[src/rtl/ex_pipe_shreg_pkg.sv]
// Shared types and limits for the EX-stage shift-register pipe.
// Supplies default register-address and data widths when no shared defines are present.
`ifndef REG_ADDR_WIDTH
`define REG_ADDR_WIDTH 5
`endif
`ifndef DATA_WIDTH
`define DATA_WIDTH 32
`endif

package ex_pipe_shreg_pkg;

  localparam int EX_SHREG_MAX_DEPTH = 8;
  localparam int REG_AW             = `REG_ADDR_WIDTH;

  typedef logic [REG_AW-1:0] reg_addr_t;

  typedef enum logic [1:0] {
    CTL_RUN,
    CTL_HOLD,
    CTL_FLUSH,
    CTL_RESET
  } pipe_ctl_e;

  // Reset beats flush, flush beats stall.
  function automatic pipe_ctl_e decodeCtl(input logic rst, input logic flush, input logic stall);
    if (rst)   return CTL_RESET;
    if (flush) return CTL_FLUSH;
    if (stall) return CTL_HOLD;
    return CTL_RUN;
  endfunction

endpackage

[src/rtl/ex_fwd_match.sv]
// Forwarding lookup across all pipe stages; the youngest (lowest index) matching stage wins.
module ex_fwd_match import ex_pipe_shreg_pkg::*; #(
  parameter int DEPTH = 1,
  parameter int FWD_W = 32
) (
  input  logic [DEPTH-1:0] stage_valid_i,
  input  logic [DEPTH-1:0] stage_regwrite_i,
  input  reg_addr_t        stage_rd_addr_i [DEPTH],
  input  logic [FWD_W-1:0] stage_data_i    [DEPTH],
  input  reg_addr_t        rs_addr_i,
  output logic             hit_o,
  output logic [FWD_W-1:0] data_o
);

  logic [DEPTH-1:0] match;

  always_comb begin
    match = '0;
    for (int k = 0; k < DEPTH; k++) begin
      match[k] = stage_valid_i[k] && stage_regwrite_i[k] &&
                 (stage_rd_addr_i[k] == rs_addr_i) && (rs_addr_i != '0);
    end
  end

  // Scan oldest to youngest so the youngest match overwrites the rest.
  always_comb begin
    hit_o  = 1'b0;
    data_o = '0;
    for (int k = DEPTH - 1; k >= 0; k--) begin
      if (match[k]) begin
        hit_o  = 1'b1;
        data_o = stage_data_i[k];
      end
    end
  end

endmodule

[src/rtl/ex_pipe_shreg.sv]
// DEPTH-stage EX pipe with stall/flush and a valid-stage counter.
// Forwarding ports and ex_fwd_match exist only when EX_PIPE_SHREG_FWD_EN is defined.
module ex_pipe_shreg import ex_pipe_shreg_pkg::*; #(
  parameter int DEPTH     = 1,
  parameter int PAYLOAD_W = 64,
  parameter int FWD_W     = 32,
  localparam int CNT_W    = $clog2(DEPTH + 1)
) (
  input  logic                 clk,
  input  logic                 rst,
  input  logic                 stall_i,
  input  logic                 flush_i,
  input  logic                 valid_i,
  input  reg_addr_t            rd_addr_i,
  input  logic                 regwrite_i,
  input  logic [PAYLOAD_W-1:0] payload_i,
  output logic                 valid_o,
  output reg_addr_t            rd_addr_o,
  output logic                 regwrite_o,
  output logic [PAYLOAD_W-1:0] payload_o,
  output logic [CNT_W-1:0]     count_o
`ifdef EX_PIPE_SHREG_FWD_EN
  ,
  input  reg_addr_t            rs_addr_i,
  output logic                 fwd_hit_o,
  output logic [FWD_W-1:0]     fwd_data_o
`endif
);

  if (DEPTH < 1 || DEPTH > EX_SHREG_MAX_DEPTH) begin : g_depth_chk
    $error("ex_pipe_shreg: DEPTH out of range 1..EX_SHREG_MAX_DEPTH");
  end
  if (FWD_W > PAYLOAD_W) begin : g_fwd_w_chk
    $error("ex_pipe_shreg: FWD_W must not exceed PAYLOAD_W");
  end

  // Index k holds pipe stage k+1.
  logic [DEPTH-1:0]     valid_q,    valid_d;
  logic [DEPTH-1:0]     regwrite_q, regwrite_d;
  reg_addr_t            rdAddr_q  [DEPTH];
  reg_addr_t            rdAddr_d  [DEPTH];
  logic [PAYLOAD_W-1:0] payload_q [DEPTH];
  logic [PAYLOAD_W-1:0] payload_d [DEPTH];
  logic [CNT_W-1:0]     count_q,    count_d;
  pipe_ctl_e            ctl;

  assign ctl = decodeCtl(rst, flush_i, stall_i);

  always_comb begin
    valid_d    = valid_q;
    regwrite_d = regwrite_q;
    rdAddr_d   = rdAddr_q;
    payload_d  = payload_q;
    count_d    = count_q;
    case (ctl)
      CTL_RUN: begin
        valid_d[0]    = valid_i;
        regwrite_d[0] = regwrite_i;
        rdAddr_d[0]   = rd_addr_i;
        payload_d[0]  = payload_i;
        for (int k = 1; k < DEPTH; k++) begin
          valid_d[k]    = valid_q[k-1];
          regwrite_d[k] = regwrite_q[k-1];
          rdAddr_d[k]   = rdAddr_q[k-1];
          payload_d[k]  = payload_q[k-1];
        end
        case ({valid_i, valid_q[DEPTH-1]})
          2'b10:   count_d = count_q + CNT_W'(1);
          2'b01:   count_d = count_q - CNT_W'(1);
          default: count_d = count_q;
        endcase
      end
      CTL_FLUSH: begin
        valid_d = '0;
        count_d = '0;
      end
      CTL_RESET: begin
        valid_d    = '0;
        regwrite_d = '0;
        count_d    = '0;
        for (int k = 0; k < DEPTH; k++) begin
          rdAddr_d[k]  = '0;
          payload_d[k] = '0;
        end
      end
      default: ;
    endcase
  end

  always_ff @(posedge clk) begin
    valid_q    <= valid_d;
    regwrite_q <= regwrite_d;
    rdAddr_q   <= rdAddr_d;
    payload_q  <= payload_d;
    count_q    <= count_d;
  end

  assign valid_o    = valid_q[DEPTH-1];
  assign regwrite_o = regwrite_q[DEPTH-1] & valid_q[DEPTH-1];
  assign rd_addr_o  = rdAddr_q[DEPTH-1];
  assign payload_o  = payload_q[DEPTH-1];
  assign count_o    = count_q;

`ifdef EX_PIPE_SHREG_FWD_EN
  logic [FWD_W-1:0] fwdSlice [DEPTH];

  always_comb begin
    for (int k = 0; k < DEPTH; k++) begin
      fwdSlice[k] = payload_q[k][FWD_W-1:0];
    end
  end

  ex_fwd_match #(
    .DEPTH (DEPTH),
    .FWD_W (FWD_W)
  ) u_fwd_match (
    .stage_valid_i    (valid_q),
    .stage_regwrite_i (regwrite_q),
    .stage_rd_addr_i  (rdAddr_q),
    .stage_data_i     (fwdSlice),
    .rs_addr_i        (rs_addr_i),
    .hit_o            (fwd_hit_o),
    .data_o           (fwd_data_o)
  );
`endif

endmodule
[config.mk]
export PLATFORM = ihp-sg13g2
export DESIGN_NAME = ex_pipe_shreg
export DESIGN_NICKNAME = d
export VERILOG_FILES = /design/src/rtl/ex_pipe_shreg_pkg.sv /design/src/rtl/ex_fwd_match.sv /design/src/rtl/ex_pipe_shreg.sv
export SDC_FILE = /design/constraint.sdc
export NUM_CORES = 1
export LEC_CHECK = 0
export BUFFER_PORTS_ARGS = -buffer_cell sg13g2_buf_2
export CORE_MARGIN = 20
export CORE_UTILIZATION = 44
export CTS_BUF_LIST = sg13g2_buf_16
export CTS_CLUSTER_SIZE = 4
export DETAILED_ROUTE_END_ITERATION = 10
export HOLD_SLACK_MARGIN = 0.02
export PLACE_DENSITY = 0.78
export SYNTH_ARGS = -nofsm -noshare
export SYNTH_HDL_FRONTEND = slang
export SYNTH_HIERARCHICAL = 1
export SYNTH_SLANG_ARGS = --single-unit
export TNS_END_PERCENT = 50
[constraint.sdc]
create_clock -name clk -period 0.8 [get_ports clk]
set_clock_uncertainty 0.05 [all_clocks]
set_input_delay 0.08 -clock clk [delete_from_list [all_inputs] [get_ports clk]]
set_output_delay 0.08 -clock clk [all_outputs]
set_load 0.01 [all_outputs]
==> qor.csv, run 1 <==
metric;value;unit
outcome;finished with violations;
failing checks;fanout limit;
CTS Hold Bufs;71;
post-route minimum period;0.757;ns
row count;29;
Final #Nets;724;
first-pass GRT wire length;24000;um
commonest non-fill, non-tap cells in the layout;153 x buf_2, 140 x nand2_1, 72 x dfrbpq_1, 72 x tiehi, 71 x dlygate4sd3_1;
fmax;1320;MHz
GRT Residual Overflow;0;
startpoint types;flop;
pins over their fanout limit;1;
Metal4 Resource Use GR;0.00482;
hpwl dp;11000;um
Max Cap Viol;0;
Max Transition Viols Final;0;
largest net degree at the start of global routing;17;
Final setup viols;0;
overall routing resource usage;0.0923;
post-synthesis sequential area ratio;0.612;
number of buffers inserted by post-CTS setup repair;0;
DR pass1 iterations;4;
Initial Util;0.461;
Tapcells;0;
worst min-delay path category;primary input to flop;
post-synthesis register bit count;72;
clock latency on the worst-skew pair;0.21;ns
Power Dens Cells;1060;nW/um^2
critical path's top delay family;flip-flops;
cell depth of the worst flop-to-flop path;3;
Final Hold Fails;0;
RSZ-0062 raised after global routing;no;
sequential share of power;0.495;
Tcrit/Tclk final;0.946;
Synth Instances;318;
clk sink count;72;
Logic pwr share;0.086;
reg-to-reg slack, setup;0.04;ns
Crit path required time;0.83;ns
crit-path cells;xnor2_1 > or3_2 > a21oi_1;
CTS tree;done;
most common cell after layout, fill and taps aside;buf_2;
Buf+Inv Stages, Crit Path;0;
final WL;15900;um
residual DRC count;0;
Antenna diodes;0;
relative slew slack;0.937;
critical path type;flop to flop;
Root Buffer Master;buf_16;
Net Sw Frac;0.162;
Most Used Layer, Global Route;Metal2;
number of global-route vias before repair;3267;
Metal3 Track Usage GR;0.119;
Avg Inst Size Synth;18.1;um^2
Worst Hold Path Cells;3;
Max VDD drop;0.0222;V
post-route setup slack;0.0433;ns
Critical Path AT;0.79;ns
Metal2 Resource Use GR;0.264;
number of port buffers;146;
Setup WS pre-CTS;-0.0604;ns
Worst path max stage delay;0.21;ns
worst-margin pin slew;0.159;ns
clock share of power;0.419;
YS warnings;3;
TritonCTS Buffers;17;
Worst-path clk slew;0.02;ns
CP max stage cell;dfrbpq_1;
initial DRC count;169;
Die W;154;um
synthesized area;5770;um^2
antenna violations before repair;0;
DRT antenna net count;0;
critical path depth;3;
ratio of cells with drive above 1 in the final layout;0.304;
Pwr Total;10.4;mW
Internal;8.67;mW
Worst Path Max Fanout;4;
die height;154;um
via count;3201;
filler cell count;479;
GP Congestion;0.566;
H-tree level count;4;
num ports;147;
Crit. End Element;flop;
Area Growth Syn to Fin;69.5;%
Psw;1.68;mW
clock buffer depth;2;
count of cell types in the netlist;16;
die area;23900;um^2
core box area;12500;um^2
Fin Hold WS;0.0640;ns
Core Util, Final;0.781;
Leakage Power;273;nW
post-cts sizing count;0;
Vias/cell;4.89;
routed len/inst;24.3;um
[power groups by stage]
stage          logic, mW  registers (mW)  clock network [mW]
2_1_floorplan      0.292            5.18                   0
3_3_place_gp       0.641            5.15                   0
3_5_place_dp       0.654            5.16                   0
4_1_cts            0.870            5.12                4.38
5_1_grt            0.967            5.14                4.53
6_report           0.892            5.13                4.33
[flip-flops by register name, summed over array words and instances (netlist names)]
name        count
rd_addr_o       5
valid_o         1
count_o         1
payload_o      64
regwrite_q      1
[per-stage QoR]
step	area, um^2	TNS [ns]	std cells
5_1_grt	9780	0	655
3_3_place_gp	7800	-0.153	559
4_1_cts	9780	0	655
3_5_place_dp	7800	-0.477	559
2_1_floorplan	6280	0	389
6_report	9780	0	655
[final cells by class]
cell class | instances | area [um^2] | share of cell area
multi-input cells | 221 | 1800 | 0.184
tie cells | 72 | 523 | 0.0534
repair buffers | 265 | 3120 | 0.319
flip-flops and latches | 72 | 3530 | 0.361
clock inverters | 8 | 43.5 | 0.00445
clock buffers | 17 | 771 | 0.0789
[path summary, 6_finish.rpt]
path / start / endpoint
setup / recovery: valid_o / count_o
hold / removal: flush_i / valid_o
setup reg to reg: valid_o / count_o
hold reg to reg: regwrite_q / regwrite_q
[routing by layer]
metal | part of all wire | wire length, um | vias to the layer above
Metal1 | - | - | 1689
Metal2 | 0.59 | 9310 | 1438
Metal3 | 0.38 | 6080 | 74
Metal4 | 0.033 | 519 | 0
Metal5 | 0 | 0 | -
[cell families (layout without fill, tap and decap cells)]
family,count (synthesis),count (layout),share of synthesized area
AND/OR/NAND/NOR,147,147,0.189
AO/OA/AOI/OAI,73,73,0.120
flip-flops,72,72,0.612
buffers and inverters,24,290,0.0755
other,1,72,0.00126
XOR/XNOR,1,1,0.00252
[Yosys cell counts]
master | number | share of area
or2_2 | 1 | 0.0019
nor3_1 | 1 | 0.0016
nand2_1 | 140 | 0.18
o21ai_1 | 1 | 0.0016
tiehi | 1 | 0.0013
a21oi_1 | 66 | 0.10
and2_1 | 1 | 0.0016
or2_1 | 1 | 0.0016
buf_8 | 16 | 0.065
xnor2_1 | 1 | 0.0025
nor2b_1 | 1 | 0.0016
buf_1 | 8 | 0.010
or3_2 | 1 | 0.0025
a21oi_2 | 6 | 0.015
nor2_2 | 1 | 0.0019
dfrbpq_1 | 72 | 0.61
[worst register-to-register path: cells and delay by family, from the launching register on]
family / cells / stage delay (ns)
flip-flops: 1 / 0.21
AND/OR/NAND/NOR: 1 / 0.17
XOR/XNOR: 1 / 0.12
AO/OA/AOI/OAI: 1 / 0.08
No activity file was read; power rests on OpenSTA's default activity.
==> inputs of run 2 (changes only) <==
REMOVE_ABC_BUFFERS = 1   (was default)
==> run 2 against run 1 <==
  * The run still ends with fanout limit unresolved
  * Critical path depth is the same
  * Global-route usage shrank 0.11 points
  * Non-clock buffer count unchanged
  * Cell count is the same
  * Core utilization shrank 0.30 points
  * Maximum frequency is 0.98% lower
  * Flip-flop and latch count is the same
==> qor.csv, run 2 (synthesis gave the netlist of run 1 again) <==
metric;value;unit;change
outcome;finished with violations;;
failing checks;fanout limit;;
largest net degree at the start of global routing;17;;unchanged
Worst Path Max Fanout;4;;unchanged
Die W;154;um;unchanged
filler cell count;512;;+6.9%
worst-margin pin slew;0.169;ns;+0.0102 ns
Fin Hold WS;0.0354;ns;-0.0286 ns
register area;3530;um^2;about the same
Final setup viols;0;;unchanged
Worst-path clk slew;0.02;ns;about the same
Vias/cell;4.90;;+0.19%
critical path type;flop to flop;;
overall routing resource usage;0.0912;;-0.00109
clk sink count;72;;unchanged
Power Dens Cells;1060;nW/um^2;+0.20%
Leakage Power;266;nW;-2.8%
via count;3207;;+0.19%
initial DRC count;185;;+9.5%
Final Hold Fails;0;;unchanged
RSZ-0062 raised after global routing;no;;
CTS tree;done;;
Final #Nets;724;;unchanged
fmax;1310;MHz;-0.98%
pins over their fanout limit;1;;unchanged
number of port buffers;146;;unchanged
startpoint types;flop;;
Max Cap Viol;0;;unchanged
GRT Residual Overflow;0;;unchanged
final WL;16000;um;+0.65%
setup tns final;0;ns;unchanged
Crit path required time;0.83;ns;about the same
Initial Util;0.461;;unchanged
clock latency on the worst-skew pair;0.21;ns;about the same
fin cells;655;;unchanged
most common cell after layout, fill and taps aside;buf_2;;
TritonCTS Buffers;17;;unchanged
clock buffer depth;2;;unchanged
hpwl dp;11400;um;+3.5%
Critical Path AT;0.80;ns;about the same
number of flip-flops in the largest register;64;;unchanged
Root Buffer Master;buf_16;;
commonest non-fill, non-tap cells in the layout;159 x buf_2, 140 x nand2_1, 72 x tiehi, 71 x dfrbpq_1, 70 x dlygate4sd3_1;;
residual DRC count;0;;unchanged
Cells after DPL;560;;+0.18%
first-pass GRT wire length;23900;um;-0.12%
Core Util, Final;0.778;;-0.00304
num ports;147;;unchanged
die height;154;um;unchanged
routed len/inst;24.5;um;+0.65%
antenna violations before repair;0;;unchanged
Max VDD drop;0.0267;V;+20%
Tcrit/Tclk final;0.955;;+0.00934
relative slew slack;0.932;;-0.00405
die area;23900;um^2;unchanged
DR pass1 iterations;4;;unchanged
number of global-route vias before repair;3254;;-0.40%
Area Growth Syn to Fin;68.9;%;
H-tree level count;4;;unchanged
Tapcells;0;;unchanged
GP Congestion;0.569;;+0.44%
Max Transition Viols Final;0;;unchanged
core box area;12500;um^2;unchanged
Antenna diodes;0;;unchanged
post-route minimum period;0.764;ns;+0.00747 ns
DRT antenna net count;0;;unchanged
Crit. End Element;flop;;
row count;29;;unchanged
worst min-delay path category;primary input to flop;;
multi-input logic area;1800;um^2;unchanged
ratio of cells with drive above 1 in the final layout;0.313;;+0.00916
## run 2: final timing paths
check	end	start	slack, ns	cells after the start
min reg2reg	payload_o[27]	payload_o[27]	0.24	2
min	payload_o[42]	payload_i[42]	0.04	3
max	count_o	valid_o	0.04	3
max reg2reg	count_o	valid_o	0.04	3
## run 2: through the flow
stage / cell area (um^2) / power, mW / setup slack [ns]
3_3_place_gp: 7780 / 5.79 / -0.000678
6_report: 9740 / 10.3 / 0.0359
3_5_place_dp: 7780 / 5.81 / -0.0414
5_1_grt: 9740 / 10.6 / 0.00735
4_1_cts: 9740 / 10.4 / 0.0455
2_1_floorplan: 5850 / 5.36 / -0.370
## run 2: worst max-delay path, stage by stage, from the launching register on
cell      delay [ns]
dfrbpq_2        0.20
xnor2_1         0.12
or3_2           0.18
a21oi_1         0.08
## run 2: metal layers
metal / part of all wire / wire length (um) / global-route usage / vias to the layer above
Metal1: - / - / - / 1687
Metal5: 0 / 0 / 0 / -
Metal2: 0.59 / 9460 / 0.258 / 1475
Metal4: 0.017 / 265 / 0 / 0
Metal3: 0.39 / 6290 / 0.123 / 45
## run 2: power breakdown
part,total [mW],internal (mW),switching [mW]
Sequential,5.12,5.07,0.0526
Combinational,0.893,0.505,0.387
Clock,4.31,3.09,1.22
Total,10.3,8.67,1.66
## run 2: cell type report
type,count,area share
flip-flops and latches,72,0.362
repair buffers,265,0.316
multi-input cells,221,0.185
clock buffers,17,0.0792
tie cells,72,0.0537
clock inverters,8,0.00447
## run 2: repair_timing
item | 4_1_cts | 5_1_grt
hold endpoints to repair | 70 | 0
hold buffers | 70 | 0
resized for setup | 0 | 1
setup endpoints to repair | 0 | 2
setup buffers | 0 | 0
==> inputs of run 3 (changes only) <==
CORE_UTILIZATION = 53   (was 44)
PLACE_DENSITY = 0.88   (was 0.78)
clock period = 0.94 ns   (was 0.8 ns; I/O delays follow)
==> run 3 against run 2 <==
  * The flow still finishes with violations (fanout limit)
  * Clock power is 13% lower
  * Sequential power is 15% lower
  * Via count is 13% higher
  * Core utilization is 15 points higher
  * Flip-flop and latch count stayed put
  * Design area is 2.8% lower
  * Sequential share of layout area is 1.0 points higher
  * Die area is 13% lower
  * Register-to-register slack better by 0.13 ns
  * Highest routed layer is now Metal5
==> qor.csv, run 3 (synthesis gave the netlist of run 1 again) <==
metric;value;unit;change
most common cell after layout, fill and taps aside;buf_2;;
DR pass1 iterations;4;;unchanged
die area;20800;um^2;-13%
GRT Residual Overflow;0;;unchanged
Worst-path clk slew;0.02;ns;about the same
num ports;147;;unchanged
initial DRC count;287;;+55%
H-tree level count;4;;unchanged
Antenna diodes;0;;unchanged
hpwl dp;11400;um;+0.39%
Cells after DPL;553;;-1.3%
TritonCTS Buffers;17;;unchanged
number of buffers inserted by post-CTS setup repair;0;;unchanged
Area Growth Syn to Fin;64.1;%;
Final #Nets;708;;-2.2%
fin cells;639;;-2.4%
clock buffer depth;2;;unchanged
Leakage Power;155;nW;-42%
Max Cap Viol;0;;unchanged
Final setup viols;0;;unchanged
failing checks;fanout limit;;
Worst Path Max Fanout;8;;+4
Max VDD drop;0.0120;V;-55%
first-pass GRT wire length;28400;um;+19%
Root Buffer Master;buf_16;;
worst reg2reg endpoint;count_o;;
Critical Path AT;0.83;ns;+0.03 ns
Crit path required time;0.96;ns;+0.13 ns
Metal2 wire length;10500;um;+11%
CP endpoint;payload_o[26];;
number of port buffers;146;;unchanged
Metal4 WL;1680;um;+530%
highest metal used;Metal5;;
Critical Path Source;stall_i;;
Tapcells;0;;unchanged
worst-margin pin slew;0.191;ns;+0.0217 ns
DR WL Metal3;7080;um;+13%
commonest non-fill, non-tap cells in the layout;155 x buf_2, 140 x nand2_1, 72 x dfrbpq_1, 72 x tiehi, 66 x a21oi_1;;
Tcrit/Tclk final;0.862;;
cell depth of the worst flop-to-flop path;3;;unchanged
final WL;19300;um;+20%
startpoint types;primary input;;
row count;26;;-10%
critical path type;primary input to flop;;
worst min-delay path category;primary input to flop;;
Max Transition Viols Final;0;;unchanged
fmax;1230;MHz;
relative slew slack;0.924;;-0.00864
Pwr Total;8.87;mW;-14%
pins over their fanout limit;1;;unchanged
number of flip-flops in the largest register;64;;unchanged
outcome;finished with violations;;
post-route minimum period;0.810;ns;
core box area;10200;um^2;-18%
setup tns final;0;ns;unchanged
clk sink count;72;;unchanged
Crit. End Element;flop;;
largest net degree at the start of global routing;17;;unchanged
Vias/cell;5.67;;+16%
residual DRC count;0;;unchanged
RSZ-0062 raised after global routing;no;;
via count;3620;;+13%
Initial Util;0.563;;+0.103
hold_sp;payload_i[52];;
clock latency on the worst-skew pair;0.21;ns;about the same
RR Startpoint;valid_o;;
antenna violations before repair;0;;unchanged
overall routing resource usage;0.125;;+0.0338
die height;144;um;-6.6%
ratio of cells with drive above 1 in the final layout;0.302;;-0.0109
Power Dens Cells;937;nW/um^2;-12%
routed len/inst;30.2;um;+23%
Die W;144;um;-6.6%
reg-to-reg slack, setup;0.17;ns;+0.13 ns
number of global-route vias before repair;3563;;+9.5%
DRT antenna net count;0;;unchanged
GP Congestion;0.583;;+2.5%
CTS tree;done;;
Final Hold Fails;0;;unchanged
-- run 3: cell count changes in the layout (fill, tap and decap cells not counted) --
cell	before	now
buf_1	17	21
buf_2	159	155
buf_4	9	4
buf_8	10	8
dfrbpq_1	71	72
dfrbpq_2	1	0
dlygate4sd3_1	70	61
-- run 3: worst min path at each step --
stage / end / cells past startpoint / slack (ns)
after detailed placement: valid_o / 2 / 0.20
after floorplan: payload_o[15] / 1 / 0.09
after CTS: count_o / 3 / 0.02
final: payload_o[52] / 3 / 0.02
after global placement: valid_o / 2 / 0.19
after global routing: rd_addr_o[3] / 3 / 0.02
-- run 3: layer usage --
metal | global-route usage | vias up
Metal2 | 0.351 | 1734
Metal4 | 0.0164 | 4
Metal5 | 0 | -
Metal3 | 0.159 | 234
Metal1 | - | 1648
-- run 3: area by class of cell --
cell class	instances	area, um^2
sequential	72	3530
timing repair buffer	249	2800
multi-input combinational	221	1800
fill	246	773
clock buffer	17	771
tie	72	523
clock inverter	8	43.5
-- run 3: report_power, final --
| part | switching, mW | internal [mW] |
|---|---|---|
| registers | 0.0532 | 4.32 |
| logic | 0.360 | 0.391 |
| clock network | 1.12 | 2.63 |
| total | 1.53 | 7.34 |
-- run 3: worst max-delay path, cell delays in order --
cell,delay [ns]
buf_2,0.10
or2_2,0.16
buf_8,0.11
buf_2,0.14
nand2_1,0.10
a21oi_1,0.13
-- run 3: what timing repair did --
item / in CTS / in global routing
gates resized for setup: 0 / 0
setup endpoints to repair: 0 / 0
endpoints found under the hold margin: 61 / 0
hold buffers: 61 / 0
-- run 3: metrics by stage --
stage               setup slack [ns]  area, um^2  hold WS (ns)  utilization
floorplan                     -0.244        5850        0.0939            -
global placement              0.0699        7650         0.194        0.748
detailed placement           0.00264        7650         0.202        0.748
CTS                            0.172        9460        0.0203        0.924
global route                   0.112        9460        0.0235        0.924
finish                         0.130        9460        0.0224        0.924
